<file path="src/rtl/csr_timer.sv">
// CSR-mapped countdown timer with one-shot/periodic modes, a level interrupt
// cleared through TICLR, and a free-running 64-bit stable counter.
`timescale 1ns/1ps
module csr_timer #(
  parameter logic [13:0] TCFG_ADDR  = 14'h041,
  parameter logic [13:0] TVAL_ADDR  = 14'h042,
  parameter logic [13:0] TICLR_ADDR = 14'h044
) (
  input  logic        clk,
  input  logic        reset,
  input  logic [13:0] csr_addr,
  input  logic        csr_wen,
  input  logic [31:0] csr_wdata,
  output logic [31:0] csr_rdata,
  output logic        csr_hit,
  output logic        timer_int,
  output logic [63:0] stable_cnt
);

  logic [31:0] tcfg_q, tcfg_d;
  logic [31:0] tval_q, tval_d;
  logic        tis_q, tis_d;
  logic [63:0] stable_cnt_q, stable_cnt_d;

  logic        en;
  logic        periodic;
  logic [31:0] reload;
  logic        tick;
  logic        tcfg_wr;
  logic        ticlr_wr;

  assign en       = tcfg_q[0];
  assign periodic = tcfg_q[1];
  assign reload   = {tcfg_q[31:2], 2'b00};
  assign tick     = en && (tval_q == 32'd1);
  assign tcfg_wr  = csr_wen && (csr_addr == TCFG_ADDR);
  assign ticlr_wr = csr_wen && (csr_addr == TICLR_ADDR) && csr_wdata[0];

  always_comb begin
    // NOTE: every signal assigned here gets a default first, so no path can infer a latch.
    tcfg_d       = tcfg_q;
    tval_d       = tval_q;
    tis_d        = tis_q;
    stable_cnt_d = stable_cnt_q + 64'd1;

    // A zero TVAL never matches the tick or decrement terms, so it simply holds.
    if (tick) begin
      tval_d = periodic ? reload : 32'd0;
    end else if (en && (tval_q > 32'd1)) begin
      tval_d = tval_q - 32'd1;
    end

    // A configuration write overrides any countdown or reload on the same edge.
    if (tcfg_wr) begin
      tcfg_d = csr_wdata;
      tval_d = {csr_wdata[31:2], 2'b00};
    end

    // Set is evaluated last so a tick beats a simultaneous clear.
    if (ticlr_wr) tis_d = 1'b0;
    if (tick)     tis_d = 1'b1;
  end

  always_comb begin
    csr_rdata = 32'd0;
    csr_hit   = 1'b0;
    if (csr_addr == TCFG_ADDR) begin
      csr_rdata = tcfg_q;
      csr_hit   = 1'b1;
    end else if (csr_addr == TVAL_ADDR) begin
      csr_rdata = tval_q;
      csr_hit   = 1'b1;
    end else if (csr_addr == TICLR_ADDR) begin
      csr_hit   = 1'b1;
    end
  end

  // NOTE: state flops use non-blocking assignments so every flop samples pre-edge values.
  always_ff @(posedge clk or posedge reset) begin
    if (reset) begin
      tcfg_q       <= 32'd0;
      tval_q       <= 32'd0;
      tis_q        <= 1'b0;
      stable_cnt_q <= 64'd0;
    end else begin
      tcfg_q       <= tcfg_d;
      tval_q       <= tval_d;
      tis_q        <= tis_d;
      stable_cnt_q <= stable_cnt_d;
    end
  end

  assign timer_int  = tis_q;
  assign stable_cnt = stable_cnt_q;

endmodule

</file>
<file path="config.mk">
export PLATFORM = asap7
export DESIGN_NAME = csr_timer
export DESIGN_NICKNAME = d
export VERILOG_FILES = /design/src/rtl/csr_timer.sv
export SDC_FILE = /design/constraint.sdc
export NUM_CORES = 1
export LEC_CHECK = 0
export BUFFER_PORTS_ARGS = -buffer_cell BUFx2_ASAP7_75t_R
export CAP_MARGIN = 0
export CORE_ASPECT_RATIO = 2
export CORE_MARGIN = 0.5
export CORE_UTILIZATION = 50
export CORNER = WC
export CTS_CLUSTER_SIZE = 30
export DETAILED_ROUTE_END_ITERATION = 12
export GPL_TIMING_DRIVEN = 0
export PLACE_DENSITY = 0.76
export SLEW_MARGIN = 10
export SYNTH_ARGS = -nofsm -noshare
export SYNTH_HDL_FRONTEND = slang
export SYNTH_SLANG_ARGS = --single-unit
</file>
<file path="constraint.sdc">
# times in ps, capacitances in fF
create_clock -name clk -period 790 [get_ports clk]
set_input_delay 158 -clock clk [delete_from_list [all_inputs] [get_ports clk]]
set_output_delay 158 -clock clk [all_outputs]
set_load 10 [all_outputs]
</file>
<file path="asap7_excerpts/config.mk">
# From asap7/config.mk (excerpt)
# A value set with ?= is a default, which the design's own settings replace.
export DONT_USE_CELLS          = *x1p*_ASAP7* *xp*_ASAP7*
export DONT_USE_CELLS          += SDF* ICG*
export IO_PLACER_H             ?= M4
export IO_PLACER_V             ?= M5
export MIN_ROUTING_LAYER       ?= M2
export MIN_CLK_ROUTING_LAYER   ?= M4
export MAX_ROUTING_LAYER       ?= M7
</file>
<file path="asap7_excerpts/tech.lef">
# From asap7/lef/asap7_tech_1x_201209.lef (excerpt)
LAYER M2
  TYPE ROUTING ;
  DIRECTION HORIZONTAL ;
  WIDTH 0.018 ;
  PITCH 0.045 0.036 ;
END M2
LAYER M3
  TYPE ROUTING ;
  DIRECTION VERTICAL ;
  PITCH 0.036 ;
  WIDTH 0.018 ;
END M3
LAYER M4
  TYPE ROUTING ;
  DIRECTION HORIZONTAL ;
  PITCH 0.048 ;
  WIDTH 0.024 ;
END M4
LAYER M5
  TYPE ROUTING ;
  DIRECTION VERTICAL ;
  PITCH 0.048 ;
  WIDTH 0.024 ;
END M5
LAYER M6
  TYPE ROUTING ;
  DIRECTION HORIZONTAL ;
  PITCH 0.064 ;
  WIDTH 0.032 ;
END M6
LAYER M7
  TYPE ROUTING ;
  DIRECTION VERTICAL ;
  PITCH 0.064 ;
  WIDTH 0.032 ;
  TYPE ROUTING ;
  DIRECTION VERTICAL ;
END M7
# From asap7/lef/asap7sc7p5t_28_R_1x_220121a.lef (excerpt)
SITE asap7sc7p5t
  CLASS CORE ;
  SIZE 0.054 BY 0.270 ;
END asap7sc7p5t
</file>
<file path="asap7_excerpts/setRC.tcl">
# From asap7/setRC.tcl (excerpt)
# Resistance in kohm and capacitance in fF, per um of wire. Final timing uses extracted values instead.
set_layer_rc -layer M2 -resistance 4.62311E-02 -capacitance 1.84542E-01
set_layer_rc -layer M3 -resistance 3.63251E-02 -capacitance 1.53955E-01
set_layer_rc -layer M4 -resistance 2.03083E-02 -capacitance 1.89434E-01
set_layer_rc -layer M5 -resistance 1.93005E-02 -capacitance 1.71593E-01
set_layer_rc -layer M6 -resistance 1.18619E-02 -capacitance 1.76146E-01
set_layer_rc -layer M7 -resistance 1.25311E-02 -capacitance 1.47030E-01
set_wire_rc -signal -resistance 3.23151E-02 -capacitance 1.73323E-01
set_wire_rc -clock -resistance 5.13971E-02 -capacitance 1.44549E-01
</file>
<file path="asap7_excerpts/cells.lib">
/* Excerpt of the cell library that the flow read, with its values unchanged. It holds, for a
   selection of cell families, the type with the most total area after synthesis. It also covers
   part of the worst setup path after layout. Delay tables are given for some arcs of that path, cut
   to the rows and columns near its slews and loads. Of an arc's conditions, only those that set its
   delay on the path are kept. The other tables are samples, cut to their first index points. Units
   and nominal conditions, the same in each file, are given once. Everything else is left out. */
/* asap7/lib/NLDM/asap7sc7p5t_INVBUF_RVT_SS_nldm_220122.lib.gz */
library (asap7sc7p5t_INVBUF_RVT_SS_nldm_211120) {
  delay_model : table_lookup;
  capacitive_load_unit (1,ff);
  leakage_power_unit : "1pW";
  time_unit : "1ps";
  voltage_unit : "1V";
  nom_temperature : 100;
  nom_voltage : 0.63;
  operating_conditions (PVT_0P63V_100C) {
    process : 1;
    temperature : 100;
    voltage : 0.63;
  }
  lu_table_template (delay_template_7x7_x1) {
    variable_1 : input_net_transition;
    variable_2 : total_output_net_capacitance;
  }
  cell (BUFx2_ASAP7_75t_R) {
    area : 0.0729;
    pin (Y) {
      direction : output;
      function : "A";
      timing () {
        related_pin : "A";
        timing_sense : positive_unate;
        timing_type : combinational;
        cell_rise (delay_template_7x7_x1) {
          index_1 ("20, 40");
          index_2 ("5.76, 11.52");
          values ( \
            "44.8399, 63.53", \
            "51.6744, 70.2806" \
          );
        }
        cell_fall (delay_template_7x7_x1) {
          index_1 ("5, 10, 20, 40, 80");
          index_2 ("1.44, 2.88, 5.76, 11.52");
          values ( \
            "27.6902, 32.3373, 40.2369, 54.6986", \
            "29.3422, 33.9744, 41.8852, 56.3616", \
            "32.9584, 37.607, 45.5072, 60.0092", \
            "39.9892, 44.6455, 52.5143, 66.8659", \
            "51.0861, 56.051, 64.2226, 78.8034" \
          );
        }
      }
    }
    pin (A) {
      direction : input;
      capacitance : 0.5065;
    }
  }
  cell (INVx1_ASAP7_75t_R) {
    area : 0.04374;
    leakage_power () {
      value : 707.158;
    }
    pin (Y) {
      direction : output;
      function : "!A";
    }
    pin (A) {
      direction : input;
      capacitance : 0.578766;
    }
  }
}
/* asap7/lib/NLDM/asap7sc7p5t_OA_RVT_SS_nldm_211120.lib.gz */
library (asap7sc7p5t_OA_RVT_SS_nldm_211120) {
  lu_table_template (delay_template_7x7_x1) {
    variable_1 : input_net_transition;
    variable_2 : total_output_net_capacitance;
  }
  cell (OA21x2_ASAP7_75t_R) {
    area : 0.10206;
    leakage_power () {
      value : 2495.68;
    }
    pin (Y) {
      direction : output;
      function : "(A1 * B) + (A2 * B)";
    }
    pin (A1) {
      direction : input;
      capacitance : 0.513005;
    }
    pin (A2) {
      direction : input;
      capacitance : 0.542924;
    }
    pin (B) {
      direction : input;
      capacitance : 0.531608;
    }
  }
  cell (OAI22x1_ASAP7_75t_R) {
    area : 0.1458;
    pin (Y) {
      direction : output;
      function : "(!A1 * !A2) + (!B1 * !B2)";
      timing () {
        related_pin : "B1";
        timing_sense : negative_unate;
        timing_type : combinational;
        when : "(A1 * A2 * !B2)";
        cell_rise (delay_template_7x7_x1) {
          index_1 ("20, 40, 80");
          index_2 ("0.72, 1.44");
          values ( \
            "21.4183, 26.0464", \
            "25.8588, 31.0012", \
            "32.1424, 38.3522" \
          );
        }
      }
    }
    pin (A1) {
      direction : input;
      capacitance : 0.986373;
    }
    pin (A2) {
      direction : input;
      capacitance : 1.12479;
    }
    pin (B1) {
      direction : input;
      capacitance : 0.900174;
    }
    pin (B2) {
      direction : input;
      capacitance : 1.03847;
    }
  }
}
/* asap7/lib/NLDM/asap7sc7p5t_SEQ_RVT_SS_nldm_220123.lib */
library (asap7sc7p5t_SEQ_RVT_SS_nldm_220123) {
  power_lut_template (passive_power_template_7x1) {
    variable_1 : input_transition_time;
  }
  cell (DFFASRHQNx1_ASAP7_75t_R) {
    area : 0.37908;
    leakage_power () {
      value : 4004.39;
    }
    pin (QN) {
      direction : output;
      function : "IQN";
    }
    pin (CLK) {
      direction : input;
      capacitance : 0.433982;
      internal_power () {
        when : "(!D * !RESETN * !SETN * !QN)";
        rise_power (passive_power_template_7x1) {
          index_1 ("5, 10, 20");
          values ( \
            "0.212268, 0.210696, 0.208206" \
          );
        }
      }
    }
    pin (D) {
      direction : input;
      capacitance : 0.527811;
    }
    pin (RESETN) {
      direction : input;
      capacitance : 0.704025;
    }
    pin (SETN) {
      direction : input;
      capacitance : 1.02641;
    }
    ff (IQN,IQNN) {
      clear : "!SETN";
      clocked_on : "CLK";
      next_state : "!D";
      preset : "!RESETN";
    }
  }
}
/* asap7/lib/NLDM/asap7sc7p5t_SIMPLE_RVT_SS_nldm_211120.lib.gz */
library (asap7sc7p5t_SIMPLE_RVT_SS_nldm_211120) {
  lu_table_template (delay_template_7x7_x1) {
    variable_1 : input_net_transition;
    variable_2 : total_output_net_capacitance;
  }
  cell (OR3x2_ASAP7_75t_R) {
    area : 0.10206;
    pin (Y) {
      direction : output;
      function : "(A) + (B) + (C)";
      timing () {
        related_pin : "C";
        timing_sense : positive_unate;
        timing_type : combinational;
        cell_fall (delay_template_7x7_x1) {
          index_1 ("40, 80, 160");
          index_2 ("2.88, 5.76, 11.52");
          values ( \
            "67.4627, 77.6124, 94.3507", \
            "74.1818, 84.3856, 101.16", \
            "84.1184, 94.793, 112.025" \
          );
        }
      }
    }
    pin (A) {
      direction : input;
      capacitance : 0.54974;
    }
    pin (B) {
      direction : input;
      capacitance : 0.50876;
    }
    pin (C) {
      direction : input;
      capacitance : 0.538296;
    }
  }
  cell (OR4x1_ASAP7_75t_R) {
    area : 0.10206;
    leakage_power () {
      value : 1032.95;
    }
    pin (Y) {
      direction : output;
      function : "(A) + (B) + (C) + (D)";
      timing () {
        related_pin : "D";
        timing_sense : positive_unate;
        timing_type : combinational;
        cell_fall (delay_template_7x7_x1) {
          index_1 ("5, 10, 20, 40");
          index_2 ("2.88, 5.76, 11.52");
          values ( \
            "73.3117, 90.016, 119.582", \
            "74.318, 91.0416, 120.609", \
            "76.118, 92.8381, 122.403", \
            "79.3043, 96.0238, 125.631" \
          );
        }
      }
    }
    pin (A) {
      direction : input;
      capacitance : 0.553988;
    }
    pin (B) {
      direction : input;
      capacitance : 0.50988;
    }
    pin (C) {
      direction : input;
      capacitance : 0.505853;
    }
    pin (D) {
      direction : input;
      capacitance : 0.524946;
    }
  }
  cell (OR5x1_ASAP7_75t_R) {
    area : 0.11664;
    pin (Y) {
      direction : output;
      function : "(A) + (B) + (C) + (D) + (E)";
      timing () {
        related_pin : "D";
        timing_sense : positive_unate;
        timing_type : combinational;
        cell_fall (delay_template_7x7_x1) {
          index_1 ("40, 80");
          index_2 ("0.72, 1.44, 2.88");
          values ( \
            "75.9131, 82.9926, 94.1743", \
            "81.584, 88.6694, 99.8168" \
          );
        }
      }
    }
    pin (A) {
      direction : input;
      capacitance : 0.483058;
    }
    pin (B) {
      direction : input;
      capacitance : 0.434739;
    }
    pin (C) {
      direction : input;
      capacitance : 0.433194;
    }
    pin (D) {
      direction : input;
      capacitance : 0.434474;
    }
    pin (E) {
      direction : input;
      capacitance : 0.47167;
    }
  }
  cell (XNOR2x2_ASAP7_75t_R) {
    area : 0.16038;
    leakage_power () {
      value : 3279.96;
    }
    pin (Y) {
      direction : output;
      function : "(A * B) + (!A * !B)";
    }
    pin (A) {
      direction : input;
      capacitance : 0.902191;
    }
    pin (B) {
      direction : input;
      capacitance : 0.858791;
    }
  }
}
</file>
# --- Cells and area after synthesis, for the excerpt's cell types ---
synth_cells_by_type:
  columns: ["lib_cell", "count", "area_um2"]
  rows:
  - ["DFFASRHQNx1", 129, 48.901]
  - ["OA21x2", 57, 5.817]
  - ["INVx1", 127, 5.555]
  - ["XNOR2x2", 33, 5.293]
  - ["OR4x1", 47, 4.797]
  - ["OAI22x1", 32, 4.666]
  - ["BUFx2", 55, 4.010]
  - ["OR5x1", 13, 1.516]
  - ["OR3x2", 1, 0.102]
  - ["types not in the excerpt (30)", 380, 39.235]
  - ["all cells", 874, 119.891]

# --- Cell delays on the worst setup path of the routed design ---
# With extracted wires. A load is pins plus wire; the timer also models wire resistance, so a delay can differ from the table's value at that load.
layout_launch:
  path_kind: "input-to-output"
  input_arrival_ps: 158.0
layout_arcs:
  columns: ["lib_cell", "pins", "edge_in_out", "wire_delay_in_ps", "input_slew_ps", "load_cap_fF", "arc_delay_ps"]
  rows:
  - ["BUFx2", "A -> Y", "fall -> fall", 0.0, 0.1, 1.60, 26.6]
  - ["OR4x1", "D -> Y", "fall -> fall", 0.1, 15.7, 2.88, 75.2]
  - ["OR3x2", "C -> Y", "fall -> fall", 0.3, 45.1, 5.53, 77.3]
  - ["OR5x1", "D -> Y", "fall -> fall", 0.8, 45.3, 0.61, 75.6]
  - ["BUFx2", "A -> Y", "fall -> fall", 0.0, 24.3, 5.03, 44.6]
  - ["BUFx2", "A -> Y", "fall -> fall", 0.9, 34.0, 10.65, 61.2]
  - ["OAI22x1", "B1 -> Y", "fall -> rise", 0.6, 64.4, 0.54, 28.2]
  - ["BUFx2", "A -> Y", "rise -> rise", 0.0, 39.5, 10.66, 65.9]
layout_path_end:
  arrival_ps: 617.9
  required_time_ps: 632.0
  path_slack_ps: 14.1

==> key figures <==
CTS
  – H-tree depth: 4
  – Post_cts resized: 9
  – Clock slew at reported path FFs: between 15 and 20 ps
  – Max Root-Sink Buffers: 2
  – Hold buffer count at CTS: 0
  – TritonCTS Sinks: about 130
  – Total CTS buffers: 17
  – Clock root buffer: BUFx8
  – Setup repair bufs after CTS: 0
  – CTS tree: done
  – Worst-skew pair later-pin latency: between 100 and 150 ps

GRT
  – Vias in the first global route: 9244
  – First-pass GRT wire length: around 4900 um
  – Pin count of the biggest net entering global routing: 37
  – Total GRT Usage: between 10% and 20%
  – Overflow after GRT: 0

Yosys
  – XOR/XNOR Fraction of Synth Area: under 10%
  – Post-synthesis compound-gate area fraction: 22.4%
  – Area leader, netlist: DFFASRHQNx1
  – Most frequent cell after synthesis: DFFASRHQNx1
  – Average size of a mapped cell: ~0.14 um2
  – Post-synthesis adder-cell area fraction: 0%
  – Combinational family with the most area after synthesis: simple AND/OR/NAND/NOR gates
  – Synth Cell Area: about 120 um2
  – Ys flop type: DFFASRHQNx1
  – Syn. warnings: 1
  – Post-synthesis instance total: 874
  – Synth top area cells: DFFASRHQNx1 (41%), OA21x2 (4.9%), INVx1 (4.6%)
  – Synth Register Bits: ~130
  – Post-synth cell types: 39
  – Yosys top cell area share: 40.8%
  – Synth cell count leaders: DFFASRHQNx1 (129), INVx1 (127), OA21x2 (57), BUFx2 (55), AO21x1 (49)
  – Simple-gate share of the synthesized area: between 20% and 30%
  – Sequential fraction of the synthesis area: between 40% and 50%
  – Synth async-reset ratio: 100%

Timing
  – Setup TNS: 0 ps
  – Final hold vios: 0
  – Min Tclk post-route: ~780 ps
  – Count of pins over their slew limit: 0
  – Setup violation total in the final timing report: 0
  – Worst slew margin: roughly three fifths
  – Fmax: approximately 1.3 GHz
  – Worst slew pin tran: approximately 130 ps
  – Hold Slack: about 56 ps
  – Tcrit/Tclk final: a little over nine tenths
  – RSZ-0062 raised after global routing: false
  – Worst clock skew: between 10 and 15 ps

Placement
  – Post-detail-place hpwl: 2530 um
  – Routability cong.: around 0.61
  – Placed Cells: around 1300
  – I/O Buffers: ~140
  – Dpl cell area: between 100 and 150 um2

Route
  – WL/cell: ~2.4 um
  – Initial DRT Pass Iterations: 4
  – Vias: between 9000 and 10000
  – Post-Route WL: 3220 um
  – Vias per inst: about 7.3
  – Drc violations: 0
  – Iteration-0 DRC Markers: 185
  – Post-route ant nets: 0

Finish
  – Area Overhead vs Synth: 25.1%
  – Count of non-filler cells in the finished layout: 1342
  – Area of the multi-input gates: 60.6 um2
  – Final Cell Area: 150 um2
  – Share of layout cells above drive strength 1: about 34%
  – Antenna diode count: 0
  – Fin nets: 1218
  – FILL cells: 1315
  – Total area of sequential cells: approximately 50 um2
  – Final core occ: a little under two thirds

Critical path
  – R2r setup slk: roughly 150 ps
  – Crit Path Class: input port to output port
  – Cell depth of the worst flop-to-flop path: 10
  – CP Capture Type: output port
  – Worst setup endpoint: csr_rdata[29]
  – Worst Setup Start Kind: input port
  – CP max FO: 10
  – Crit path from: csr_addr[11]
  – Worst path arrival time: 618 ps
  – Worst EP required: between 600 and 700 ps
  – Worst r2r dst: tval_q[3]$_DFFE_PP0P_
  – Worst reg2reg startpoint: tval_q[2]$_DFFE_PP0P_

Pwr
  – VDD IR max: approximately 2.2 mV
  – Pwr per Cell Area: about 2200 mW/mm2
  – Pleak: between 1.5 and 2 uW

Floorplan
  – Die width: around 12 um
  – IO Count: between 100 and 150
  – Die height: approximately 23 um
  – Starting density of the core: 50.9%
  – Row count: 80
  – Die area: around 270 um2
  – Core Box Area: ~240 um2

Hold path
  – Min-Delay Path Class: input port to asynchronous set/reset pin

Flow run
  – Max-cap viol count: 0

Run status
  – Outcome: finished, final reports clean
[per-layer routing]
| metal | vias to the layer above | global-route usage (%) | routed length, um | share of wire, % |
|---|---|---|---|---|
| M1 | 3582 | - | - | - |
| M2 | 5320 | 25.5 | 856 | 27 |
| M3 | 719 | 35.5 | 1930 | 60 |
| M4 | 134 | 2.64 | 266 | 8.3 |
| M5 | 2 | 6.13 | 173 | 5.4 |
| M6 | 0 | 0 | 0 | 0 |
| M7 | - | 0 | 0 | 0 |
[cell families (layout without fill, tap and decap cells)]
family	count (synthesis)	count (layout)
buf+inv	190	370
simple gates	290	290
flops	129	129
xor+xnor	36	36
other cells	1	129
compound gates	228	228
[how the worst min path moves through the flow]
stage                                          end  depth (start not counted)             startpoint
after floorplan              timer_int$_DFFE_PP0P_                          1  timer_int$_DFFE_PP0P_
after global placement       timer_int$_DFFE_PP0P_                          1  timer_int$_DFFE_PP0P_
after detailed placement     timer_int$_DFFE_PP0P_                          1  timer_int$_DFFE_PP0P_
after CTS                 stable_cnt[63]$_DFF_PP0_                          2                  reset
after global routing      stable_cnt[47]$_DFF_PP0_                          2                  reset
final                     stable_cnt[63]$_DFF_PP0_                          2                  reset
[report_power, final]
| part | switching (uW) | total, uW | internal, uW |
|---|---|---|---|
| logic | 12.2 | 20.7 | 6.97 |
| registers | 0.455 | 91.1 | 90.3 |
| clock network | 78.1 | 211 | 132 |
[area by class of cell]
class,instances,share of cell area (%)
flip-flops and latches,129,32.6
clock buffers,20,3.95
repair buffers,148,8.14
tie cells,129,3.76
plain buffers,63,3.23
multi-input cells,554,40.4
inverters,127,3.73
clock inverters,12,1.05
well taps,160,3.11
[metrics by stage]
step                setup slack, ps  power [uW]
floorplan                      19.1         106
global placement               -196         112
detailed placement            -6.37         113
CTS                          0.0155         323
global route                 0.0493         330
finish                         14.1         322
[layout by cell type, fill, tap and decap left out, types with 20 or more instances in the layout]
master and count:
NAND2x1 26, BUFx3 36, BUFx16f 20, OR4x1 47
XNOR2x2 33, DFFASRHQNx1 129, BUFx2 169, OA21x2 57
AOI21x1 25, AO21x1 49, OR3x1 46, AND5x1 21
INVx1 126, TIEHIx1 129, OAI22x1 32, AND4x1 29
AND2x2 31, NOR2x1 27, AND3x1 28
[critical path: stages]
cell and delay, ps:
BUFx2 27, OR4x1 75, OR3x2 77, OR5x1 76, BUFx2 45, BUFx2 61
OAI22x1 28, BUFx2 66
[flip-flops by register name, summed over array words and instances, names as in the netlist]
signal / flops
timer_int: 1
tval_q: 32
tcfg_q: 32
stable_cnt: 64
Note: power is estimated with default switching activity, not from simulation.
